$ cat src/rtl/posit_result_fifo.sv
// -----------------------------------------------------------------------------
// posit_result_fifo
//
// Purpose:
//    Small circular-buffer FIFO that decouples a posit multiplier from its
//    consumer. Each entry holds {pinf, pzero, data} exactly as presented by the
//    producer; the flags are carried verbatim and never re-derived.
//    A word pushed into an empty FIFO appears on out_* one cycle after the push
//    edge (no bypass path). Words offered while full are dropped and latch the
//    sticky ovf flag.
//
// Parameters:
//    N      posit word width (default 10)
//    DEPTH  number of entries, power of two in 2..16 (default 4)
//
// Ports:
//    clk        sole clock, all state updates on the rising edge
//    reset      synchronous active-low reset
//    in_valid   producer word valid
//    in_data    producer posit word (N bits)
//    in_pinf    producer infinity flag
//    in_pzero   producer zero flag
//    in_ready   FIFO can accept a word (count < DEPTH)
//    out_valid  head entry valid (count > 0)
//    out_ready  consumer takes the head entry
//    out_data   head entry posit word
//    out_pinf   head entry infinity flag
//    out_pzero  head entry zero flag
//    count      occupancy 0..DEPTH
//    ovf        sticky: a valid word arrived while full and was dropped
//    inf_cnt    accepted words carrying pinf (saturating, stats build only)
//    zero_cnt   accepted words carrying pzero (saturating, stats build only)
//
// Build option:
//    PRF_STATS_EN  when defined, inf_cnt/zero_cnt count accepted flagged
//                  words and saturate at 255; otherwise both ports read 0
//                  and no counter logic exists.
// -----------------------------------------------------------------------------
module posit_result_fifo #(
   parameter int N     = 10,
   parameter int DEPTH = 4
) (
   input  logic                     clk,
   input  logic                     reset,
   input  logic                     in_valid,
   input  logic [N-1:0]             in_data,
   input  logic                     in_pinf,
   input  logic                     in_pzero,
   output logic                     in_ready,
   output logic                     out_valid,
   input  logic                     out_ready,
   output logic [N-1:0]             out_data,
   output logic                     out_pinf,
   output logic                     out_pzero,
   output logic [$clog2(DEPTH):0]   count,
   output logic                     ovf,
   output logic [7:0]               inf_cnt,
   output logic [7:0]               zero_cnt
);

   localparam int PW = $clog2(DEPTH);
   localparam int CW = PW + 1;
   localparam int EW = N + 2;
   localparam logic [CW-1:0] DEPTH_C = CW'(DEPTH);

   logic [EW-1:0] mem_q [DEPTH];

   logic [PW-1:0] wr_ptr_q, wr_ptr_d;
   logic [PW-1:0] rd_ptr_q, rd_ptr_d;
   logic [CW-1:0] count_q, count_d;
   logic          ovf_q, ovf_d;

   logic          push_s;
   logic          pop_s;
   logic [EW-1:0] head_s;

   // Handshake decode; ready/valid derive only from the registered occupancy
   assign in_ready  = (count_q < DEPTH_C);
   assign out_valid = (count_q != {CW{1'b0}});
   assign push_s    = in_valid & in_ready;
   assign pop_s     = out_valid & out_ready;

   // Head entry is read combinationally; its value is meaningless while empty
   assign head_s    = mem_q[rd_ptr_q];
   assign out_pinf  = head_s[EW-1];
   assign out_pzero = head_s[EW-2];
   assign out_data  = head_s[N-1:0];

   assign count = count_q;
   assign ovf   = ovf_q;

   // Next-state for pointers, occupancy and the sticky overflow flag
   always_comb begin
      wr_ptr_d = wr_ptr_q;
      rd_ptr_d = rd_ptr_q;
      count_d  = count_q;
      ovf_d    = ovf_q;

      // DEPTH is a power of two, so the natural PW-bit wrap is modulo DEPTH
      if (push_s) begin
         wr_ptr_d = wr_ptr_q + PW'(1);
      end else begin
         wr_ptr_d = wr_ptr_q;
      end

      if (pop_s) begin
         rd_ptr_d = rd_ptr_q + PW'(1);
      end else begin
         rd_ptr_d = rd_ptr_q;
      end

      case ({push_s, pop_s})
         2'b10:   count_d = count_q + CW'(1);
         2'b01:   count_d = count_q - CW'(1);
         default: count_d = count_q;
      endcase

      if (in_valid && !in_ready) begin
         ovf_d = 1'b1;
      end else begin
         ovf_d = ovf_q;
      end
   end

   // Control state register with synchronous active-low reset
   always_ff @(posedge clk) begin
      if (!reset) begin
         wr_ptr_q <= {PW{1'b0}};
         rd_ptr_q <= {PW{1'b0}};
         count_q  <= {CW{1'b0}};
         ovf_q    <= 1'b0;
      end else begin
         wr_ptr_q <= wr_ptr_d;
         rd_ptr_q <= rd_ptr_d;
         count_q  <= count_d;
         ovf_q    <= ovf_d;
      end
   end

   // Entry storage; not reset, and a reset edge suppresses the write
   always_ff @(posedge clk) begin
      if (reset && push_s) begin
         mem_q[wr_ptr_q] <= {in_pinf, in_pzero, in_data};
      end
   end

`ifdef PRF_STATS_EN
   logic [7:0] inf_cnt_q, inf_cnt_d;
   logic [7:0] zero_cnt_q, zero_cnt_d;

   // Saturating counters of accepted words carrying each flag
   always_comb begin
      inf_cnt_d  = inf_cnt_q;
      zero_cnt_d = zero_cnt_q;

      if (push_s && in_pinf && (inf_cnt_q != 8'hFF)) begin
         inf_cnt_d = inf_cnt_q + 8'd1;
      end else begin
         inf_cnt_d = inf_cnt_q;
      end

      if (push_s && in_pzero && (zero_cnt_q != 8'hFF)) begin
         zero_cnt_d = zero_cnt_q + 8'd1;
      end else begin
         zero_cnt_d = zero_cnt_q;
      end
   end

   // Statistics register with synchronous active-low reset
   always_ff @(posedge clk) begin
      if (!reset) begin
         inf_cnt_q  <= 8'd0;
         zero_cnt_q <= 8'd0;
      end else begin
         inf_cnt_q  <= inf_cnt_d;
         zero_cnt_q <= zero_cnt_d;
      end
   end

   assign inf_cnt  = inf_cnt_q;
   assign zero_cnt = zero_cnt_q;
`else
   assign inf_cnt  = 8'd0;
   assign zero_cnt = 8'd0;
`endif

endmodule

$ cat config.mk
export PLATFORM = asap7
export DESIGN_NAME = posit_result_fifo
export DESIGN_NICKNAME = d
export VERILOG_FILES = /design/src/rtl/posit_result_fifo.sv
export SDC_FILE = /design/constraint.sdc
export NUM_CORES = 1
export LEC_CHECK = 0
export ABC_AREA = 1
export BUFFER_PORTS_ARGS = -buffer_cell BUFx4_ASAP7_75t_R
export CAP_MARGIN = 25
export CELL_PAD_IN_SITES_DETAIL_PLACEMENT = 1
export CELL_PAD_IN_SITES_GLOBAL_PLACEMENT = 2
export CORE_MARGIN = 1.5
export CORE_UTILIZATION = 38
export CORNER = BC
export CTS_CLUSTER_DIAMETER = 50
export CTS_CLUSTER_SIZE = 24
export DETAILED_ROUTE_END_ITERATION = 12
export PLACE_DENSITY = 0.84
export SLEW_MARGIN = 10
export SYNTH_ARGS = -nofsm -noshare
export SYNTH_HDL_FRONTEND = slang
export SYNTH_SLANG_ARGS = --single-unit
$ cat constraint.sdc
# times in ps, capacitances in fF
create_clock -name clk -period 257 [get_ports clk]
set_input_delay 25.7 -clock clk [delete_from_list [all_inputs] [get_ports clk]]
set_output_delay 25.7 -clock clk [all_outputs]
set_load 1 [all_outputs]
==> results of run 1 <==
## final timing paths
path,start,to,slack (ps),depth (start not counted)
setup reg to reg,count[2],mem_q[1][2],70,5
hold / removal,reset,wr_ptr_q[0],10,3
hold reg to reg,mem_q[3][2],mem_q[3][2],45,2
setup / recovery,register,out_data[2],33,6
## kinds of logic (layout without fill, tap and decap cells)
family                 after synthesis  count (layout)  synth area share (%)
AO/OA/AOI/OAI                      107             107                 24.06
buffers and inverters               94             125                 13.01
AND/OR/NAND/NOR                     88              88                 20.95
flip-flops                          58              58                 41.47
other                                1              16                0.1073
XOR/XNOR                             1               1                0.3933
## report_power, final
part           switching (mW)  total [mW]  internal (mW)
clock                   0.116       0.191         0.0747
sequential             0.0469       0.529          0.482
combinational           0.151       0.344          0.193
## area by class of cell
class	instances	share of cell area, %
Timing Repair Buffer	50	9.984
Multi-Input combinational cell	196	39.63
Tap cell	74	4.618
Tie cell	16	1.498
Clock buffer	13	2.215
Inverter	62	5.866
Sequential cell	58	36.19
## worst reg2reg max path, delay by kind of cell (launching register included)
| kind | cells | stage delay (ps) |
|---|---|---|
| AND/OR/NAND/NOR | 4 | 112 |
| flip-flops | 1 | 57 |
| AO/OA/AOI/OAI | 1 | 18 |
## sequential cells by signal (all words and copies together) (netlist names), named ones only
| signal | flops |
|---|---|
| rd_ptr_q | 2 |
| count | 3 |
| mem_q | 48 |
| ovf | 1 |
| wr_ptr_q | 2 |
## metal layers
metal  vias to the layer above  share of wire (%)  global-route usage (%)
M3                          89                 47                   10.17
M7                           -                  0                       0
M6                           0                  0                       0
M2                        1439                 42                   11.47
M4                          35                6.3                   2.174
M5                           0                4.7                   2.758
M1                        1139                  -                       -
## layout by cell type, fill, tap and decap left out, drive strengths merged
cell type,n
AND3,1
NAND2,7
OA21,15
DFFHQN,58
AOI21,3
NOR2,71
AND2,3
INV,62
AOI211,1
NOR3,1
XOR2,1
TIELO,16
OAI21,2
NAND3,5
AO21,86
BUF,63
## per-stage QoR
stage          utilization, %  worst slack, ps  cells  power [mW]  area, sq um
2_1_floorplan               -            82.27    364      0.8132        41.44
3_3_place_gp            43.43            71.19    443      0.8813        44.75
3_5_place_dp            43.43            66.21    443      0.8857        44.75
4_1_cts                 45.35            33.93    469       1.074        46.73
5_1_grt                 45.35            25.45    469       1.104        46.73
6_report                45.35            32.87    469       1.064        46.73
==> impl_metrics.json, run 1 <==
{
  "ios": 50,
  "cts_tree": "done",
  "synth_top_area_share_pct": 41.47,
  "drtIter0Drc": 83,
  "path_cells": "INVx1 -> BUFx3 -> AO21x1 -> AO21x1 -> OA21x2 -> BUFx4",
  "cts-resized-gates": 0,
  "cts_buffers": 9,
  "ys_warn_count": 1,
  "clk_path_buf_depth": 2,
  "die_y_microns": 13.36,
  "skew_ps": 3.027,
  "initial_utilization_pct": 39.58,
  "critical_path_class": "reg2out",
  "grt_pass1_vias": 2754,
  "nNetsFinal": 409,
  "fillers": 728,
  "setup_viol": 0,
  "required_ps": 231,
  "dr_wl_m4_microns": 47,
  "finalWirelength_microns": 752,
  "syn_to_final_growth_pct": 14.59,
  "grtUsageTotal_pct": 5.410,
  "worst_path_most_repeated_cell": "AO21x1",
  "arrival_ps": 198,
  "hold_viol_final": 0,
  "postCtsHoldBufs": 13,
  "post-cts-setup-buffers": 0,
  "synth_commonest_cells": "AO21x1, NOR2x1, INVx1",
  "die_area_sq_um": 178.5,
  "regArea_sq_um": 16.91,
  "powerDensity_mw_per_mm2": 22780,
  "holdCritPathClass": "in2reg",
  "gp_congestion": 0.5045,
  "wl_m3_microns": 350,
  "final_antenna_net_count": 0,
  "routedWlPerCell_microns": 1.603,
  "cp_slowest_stage_delay_ps": 41,
  "end_kind": "primary output",
  "htree_levels": 3,
  "total_leakage_power_nw": 26.25,
  "cts.sinks": 58,
  "coreArea_sq_um": 103.0,
  "ys_ff_latch": 58,
  "max_freq_ghz": 4.462,
  "rsz0062_at_grt": "no",
  "post-dp-hpwl_microns": 533.3,
  "grt_overflow": 0,
  "post-synth-top-count-cell": "AO21x1",
  "via_per_inst": 5.761,
  "worst_path_max_delay_cell": "DFFHQNx1",
  "worst-slew-pin-transition_ps": 89.03,
  "synth_flop_cell": "DFFHQNx1",
  "setup_tns_ps": 0,
  "critPathLaunchType": "register",
  "relSlewSlack_pct": 72.18,
  "m2_length_microns": 318,
  "clock_latency_ps": 44,
  "fin_crit_ps": 224.1,
  "yosysSeqAreaShare_pct": 41.47,
  "first_pass_iters": 2,
  "yosysTopAreaCell": "DFFHQNx1",
  "slew_viol_final": 0,
  "multi_input_area_sq_um": 18.52,
  "crit_fanout": 21,
  "period_share_pct": 87.21,
  "maxCapViolCount": 0,
  "synth_area_sq_um": 40.78,
  "ir_worst_vdd_mv": 6.155,
  "grt_max_degree": 25,
  "ys_top_cells_by_area": "DFFHQNx1, AO21x1, NOR2x1",
  "port-buffer-count": 33,
  "synth_area_per_cell_sq_um": 0.1168,
  "drive_above_1_share_pct": 22.78,
  "syn_inst": 349,
  "ys_types": 22,
  "status": "completed",
  "whs_ps": 10.25,
  "grt_pass1_wl_microns": 1245,
  "rows": 37,
  "die_w_microns": 13.36,
  "vias": 2702,
  "antenna_cells": 0,
  "worst-path-buf-inv": 3,
  "clk_pin_slew_ps": 21,
  "crit_family": "buffers and inverters",
  "cts-root-buf": "BUFx2",
  "ys_async_sr_fraction_pct": 0,
  "drcViolationCount": 0
}
Power figures use the tool's default switching activity.
==> run 2, diff against run 1 <==
--- a/config.mk
+++ b/config.mk
@@ -6,11 +6,10 @@
 export NUM_CORES = 1
 export LEC_CHECK = 0
 export ABC_AREA = 1
-export BUFFER_PORTS_ARGS = -buffer_cell BUFx4_ASAP7_75t_R
+export BUFFER_PORTS_ARGS = -buffer_cell BUFx2_ASAP7_75t_R
 export CAP_MARGIN = 25
 export CELL_PAD_IN_SITES_DETAIL_PLACEMENT = 1
 export CELL_PAD_IN_SITES_GLOBAL_PLACEMENT = 2
-export CORE_MARGIN = 1.5
 export CORE_UTILIZATION = 38
 export CORNER = BC
 export CTS_CLUSTER_DIAMETER = 50
==> run 2 against run 1 <==
  * Total power rose by 5.2%
  * Final cell count rose by 0.64%
  * Register-to-register slack barely moved
  * Die area fell by 14%
  * Global-route usage rose by 0.56 points
  * Routed wire length fell by 7.8%
  * Worst setup slack got worse by 7.3 ps
  * Count of clock-buffer cells in the layout rose by 2
  * Via count fell by 2.6%
  * Utilization fell by 1.5 points
  * Flip-flop and latch count did not move
  * Critical endpoint unchanged
  * Largest cell class unchanged
==> impl_metrics.json, run 2 (synthesized netlist as in run 1, its figures left out) <==
{
  "port-buffer-count": 33,
  "ios": 50,
  "place_area_sq_um": 43.81,
  "internal-power_uw": 802.9,
  "setup_tns_ps": 0,
  "largest_reg_flops": 48,
  "powerDensity_mw_per_mm2": 24110,
  "relSlewSlack_pct": 73.23,
  "cts-root-buf": "BUFx2",
  "required_ps": 231,
  "final_common_cell": "AO21x1",
  "grtUsageTotal_pct": 5.972,
  "cts_buffers": 9,
  "fin_crit_ps": 231.4,
  "nNetsFinal": 408,
  "ir_worst_vdd_mv": 6.306,
  "use_m2_pct": 12.87,
  "power.share.switching_pct": 28.28,
  "grt_pass1_vias": 2682,
  "rsz0062_at_grt": "no",
  "pwr-share-comb_pct": 28.8,
  "post-dp-hpwl_microns": 489.2,
  "final_antenna_net_count": 0,
  "whs_ps": 5.719,
  "period_share_pct": 90.05,
  "critical_path_class": "reg2out",
  "critPathLaunchType": "register",
  "p_seq_share_pct": 47.2,
  "cp_slowest_stage_delay_ps": 41,
  "worst_path_most_repeated_cell": "AO21x1",
  "skew_ps": 3.344,
  "status": "completed",
  "initial_utilization_pct": 38.54,
  "worst-path-buf-inv": 3,
  "grt_max_degree": 31,
  "design_area_sq_um": 46.42,
  "clkPwrFrac_pct": 24.0,
  "gp_congestion": 0.5106,
  "drcViolationCount": 0,
  "drtIter0Drc": 55,
  "holdCritPathClass": "in2reg",
  "worst-slew-pin-transition_ps": 85.65,
  "grt_pass1_wl_microns": 1166,
  "total_leakage_power_nw": 25.82,
  "routedWlPerCell_microns": 1.468,
  "die_area_sq_um": 152.7,
  "finalWirelength_microns": 693,
  "vias": 2631,
  "first_pass_iters": 2,
  "grt.m4_usage_pct": 2.196,
  "rows": 38,
  "clock_latency_ps": 44,
  "max_freq_ghz": 4.321,
  "top_usage_layer": "M2",
  "use_m3_pct": 11.67,
  "setup_viol": 0,
  "grt_overflow": 0,
  "crit_fanout": 30,
  "end_kind": "primary output",
  "die_y_microns": 12.36,
  "post-cts-setup-buffers": 0,
  "htree_levels": 3,
  "worst_path_max_delay_cell": "DFFHQNx1",
  "crit_family": "buffers and inverters",
  "mostFrequentLayoutCells": "AO21x1, NOR2x1, INVx1",
  "drive_above_1_share_pct": 22.98,
  "antenna_cells": 0,
  "cts_tree": "done",
  "path_cells": "INVx1 -> BUFx6f -> AO21x1 -> AO21x1 -> OA21x2 -> BUFx2",
  "clk_pin_slew_ps": 21,
  "arrival_ps": 206,
  "hold_viol_final": 0,
  "via_per_inst": 5.574,
  "syn_to_final_growth_pct": 13.84,
  "switching_power_uw": 316.6,
  "clk_path_buf_depth": 2,
  "coreArea_sq_um": 105.8,
  "maxCapViolCount": 0,
  "regMostFlops": "mem_q",
  "die_w_microns": 12.36,
  "slew_viol_final": 0,
  "cts.sinks": 58
}
==> run 2: cell count changes in the layout (fill, tap and decap cells not counted), sizes merged <==
cell and change:
BUF +1
==> run 2: metal layers <==
metal / routed length (microns) / vias to the layer above
M1: - / 1139
M2: 297 / 1372
M3: 322 / 83
M4: 42 / 37
M5: 31 / 0
M6: 0 / 0
M7: 0 / -
==> run 2: per-stage QoR <==
step / worst slack [ps] / utilization [%] / std cells / power [mW]
floorplan: 82.27 / - / 364 / 0.8132
global placement: 71.21 / 41.40 / 444 / 0.8597
detailed placement: 65.52 / 41.40 / 444 / 0.8636
CTS: 24.61 / 43.87 / 472 / 1.129
global route: 15.68 / 43.87 / 472 / 1.160
finish: 25.58 / 43.87 / 472 / 1.119
==> run 2: timing repair <==
item	in CTS	in global routing
gates resized for setup	0	0
hold endpoints to repair	14	0
hold buffers	13	0
==> run 2: power groups by stage <==
| stage | logic (mW) | clock network (mW) | registers (mW) |
|---|---|---|---|
| after floorplan | 0.277 | 0 | 0.536 |
| after detailed placement | 0.320 | 0 | 0.544 |
| final | 0.322 | 0.269 | 0.529 |
| after CTS | 0.326 | 0.273 | 0.530 |
| after global routing | 0.343 | 0.284 | 0.534 |
| after global placement | 0.317 | 0 | 0.542 |
==> run 2: worst min-delay path: stages <==
cell	delay (ps)
BUFx2	10
BUFx2	13
AO21x1	14
==> run 2: layout make-up <==
cell class / instances / area (sq um)
fill: 761 / 59.40
inverter: 62 / 2.741
tie: 16 / 0.6998
clock buffer: 15 / 1.662
sequential: 58 / 16.91
tap: 76 / 2.216
multi-input combinational: 196 / 18.52
timing repair buffer: 49 / 3.674
==> run 2: worst paths after layout <==
kind          startpoint          end  slack [ps]  depth (start not counted)
max             register  out_data[2]          26                          6
min reg2reg  mem_q[3][6]  mem_q[3][6]          45                          2
min           in_data[6]  mem_q[2][6]           6                          3
max reg2reg     count[2]  mem_q[3][6]          68                          5
==> run 3, diff against run 2 <==
--- a/config.mk
+++ b/config.mk
@@ -10,12 +10,13 @@
 export CAP_MARGIN = 25
 export CELL_PAD_IN_SITES_DETAIL_PLACEMENT = 1
 export CELL_PAD_IN_SITES_GLOBAL_PLACEMENT = 2
-export CORE_UTILIZATION = 38
+export CORE_UTILIZATION = 40
 export CORNER = BC
+export CTS_BUF_LIST = BUFx2_ASAP7_75t_R BUFx4_ASAP7_75t_R BUFx8_ASAP7_75t_R
 export CTS_CLUSTER_DIAMETER = 50
 export CTS_CLUSTER_SIZE = 24
 export DETAILED_ROUTE_END_ITERATION = 12
-export PLACE_DENSITY = 0.84
+export PLACE_DENSITY = 0.88
 export SLEW_MARGIN = 10
 export SYNTH_ARGS = -nofsm -noshare
 export SYNTH_HDL_FRONTEND = slang
==> run 3 against run 2 <==
  * Total power shrank 5.7%
  * Register-to-register slack worse by 4 ps
  * Clock power fell by 24%
  * First-iteration DRC count grew 9.1%
==> impl_metrics.json, run 3 (synthesized netlist as in run 1, its figures left out) <==
{
  "crit_family": "buffers and inverters",
  "drive_above_1_share_pct": 23.17,
  "coreArea_sq_um": 100.3,
  "slew_viol_final": 0,
  "total_leakage_power_nw": 25.30,
  "cts_tree": "done",
  "finalWirelength_microns": 710,
  "utilization_pct": 45.77,
  "die_y_microns": 12.10,
  "via_per_inst": 5.690,
  "post-dp-hpwl_microns": 500.7,
  "cts-resized-gates": 0,
  "path_cells": "BUFx3 -> INVx1 -> AO21x1 -> AO21x1 -> OA21x2 -> BUFx2",
  "relSlewSlack_pct": 72.56,
  "grt_pass1_wl_microns": 1192,
  "final_common_cell": "AO21x1",
  "htree_levels": 3,
  "ir_worst_vdd_mv": 5.208,
  "required_ps": 231,
  "cp_slowest_stage_delay_ps": 38,
  "status": "completed",
  "crit_fanout": 13,
  "powerDensity_mw_per_mm2": 22970,
  "worst_path_most_repeated_cell": "AO21x1",
  "port-buffer-count": 33,
  "rsz0062_at_grt": "no",
  "cts_buffers": 9,
  "end_kind": "primary output",
  "syn_to_final_growth_pct": 12.62,
  "first_pass_iters": 3,
  "die_w_microns": 12.10,
  "grtUsageTotal_pct": 6.241,
  "grt_overflow": 0,
  "arrival_ps": 208,
  "routedWlPerCell_microns": 1.507,
  "fin_crit_ps": 233.3,
  "holdCritPathClass": "in2reg",
  "antenna_cells": 0,
  "worst_path_max_delay_cell": "DFFHQNx1",
  "hold_viol_final": 0,
  "maxCapViolCount": 0,
  "setup_tns_ps": 0,
  "clk_pin_slew_ps": 22,
  "clk_path_buf_depth": 2,
  "grt_max_degree": 31,
  "drtIter0Drc": 60,
  "setup_viol": 0,
  "worst-path-buf-inv": 3,
  "nNetsFinal": 408,
  "largest_reg_flops": 48,
  "worst-slew-pin-transition_ps": 87.81,
  "die_area_sq_um": 146.3,
  "vias": 2680,
  "skew_ps": 3.778,
  "critical_path_class": "reg2out",
  "cts-root-buf": "BUFx2",
  "max_freq_ghz": 4.286,
  "grt_pass1_vias": 2741,
  "ios": 50,
  "final_antenna_net_count": 0,
  "drcViolationCount": 0,
  "period_share_pct": 90.79,
  "initial_utilization_pct": 40.64,
  "gp_congestion": 0.4948,
  "clock_latency_ps": 44,
  "regMostFlops": "mem_q",
  "rows": 37,
  "mostFrequentLayoutCells": "AO21x1, NOR2x1, INVx1",
  "whs_ps": 5.246,
  "critPathLaunchType": "register",
  "cts.sinks": 58
}
==> run 3: path summary, 6_finish.rpt <==
kind,to,cells after the start,start,slack [ps]
setup / recovery,out_data[7],6,register,24
hold / removal,mem_q[2][2],3,in_data[2],5
setup reg to reg,mem_q[3][11],5,count[2],65
hold reg to reg,mem_q[3][7],2,mem_q[3][7],45
==> run 3: through the flow <==
stage | power (mW) | cells | setup WS [ps] | instance area [sq um]
after global placement | 0.8599 | 442 | 71.89 | 43.75
after detailed placement | 0.8636 | 442 | 65.53 | 43.75
after floorplan | 0.8132 | 364 | 82.27 | 41.44
after global routing | 1.094 | 471 | 12.04 | 45.93
after CTS | 1.063 | 471 | 21.01 | 45.93
final | 1.055 | 471 | 23.67 | 45.93
==> run 3: per-layer routing <==
layer	vias up	GRT usage (%)	routed length [microns]
M4	29	2.594	43
M6	0	0	0
M5	0	2.152	22
M7	-	0	0
M1	1140	-	-
M2	1432	13.06	301
M3	79	12.67	343
==> run 3: final cells by class <==
class | instances | area, sq um
clock buffer | 13 | 1.050
clock inverter | 3 | 0.1750
fill | 729 | 54.41
inverter | 62 | 2.741
multi-input combinational | 196 | 18.52
sequential | 58 | 16.91
tap | 74 | 2.158
tie | 16 | 0.6998
timing repair buffer | 49 | 3.674
==> run 3: repair_timing <==
item                                   in CTS  in global routing
endpoints found under the hold margin      14                  0
hold buffers                               13                  0
setup buffers                               0                  0
==> run 3: power by group <==
part / internal [mW] / switching, mW / total, mW
Combinational: 0.173 / 0.150 / 0.323
Sequential: 0.482 / 0.0468 / 0.529
Clock: 0.0819 / 0.122 / 0.204
==> run 3: tightest hold or removal path: cells and delay by family <==
| family | cells | cell delay, ps |
|---|---|---|
| buffers and inverters | 2 | 23 |
| AOI/OAI and AO/OA | 1 | 14 |
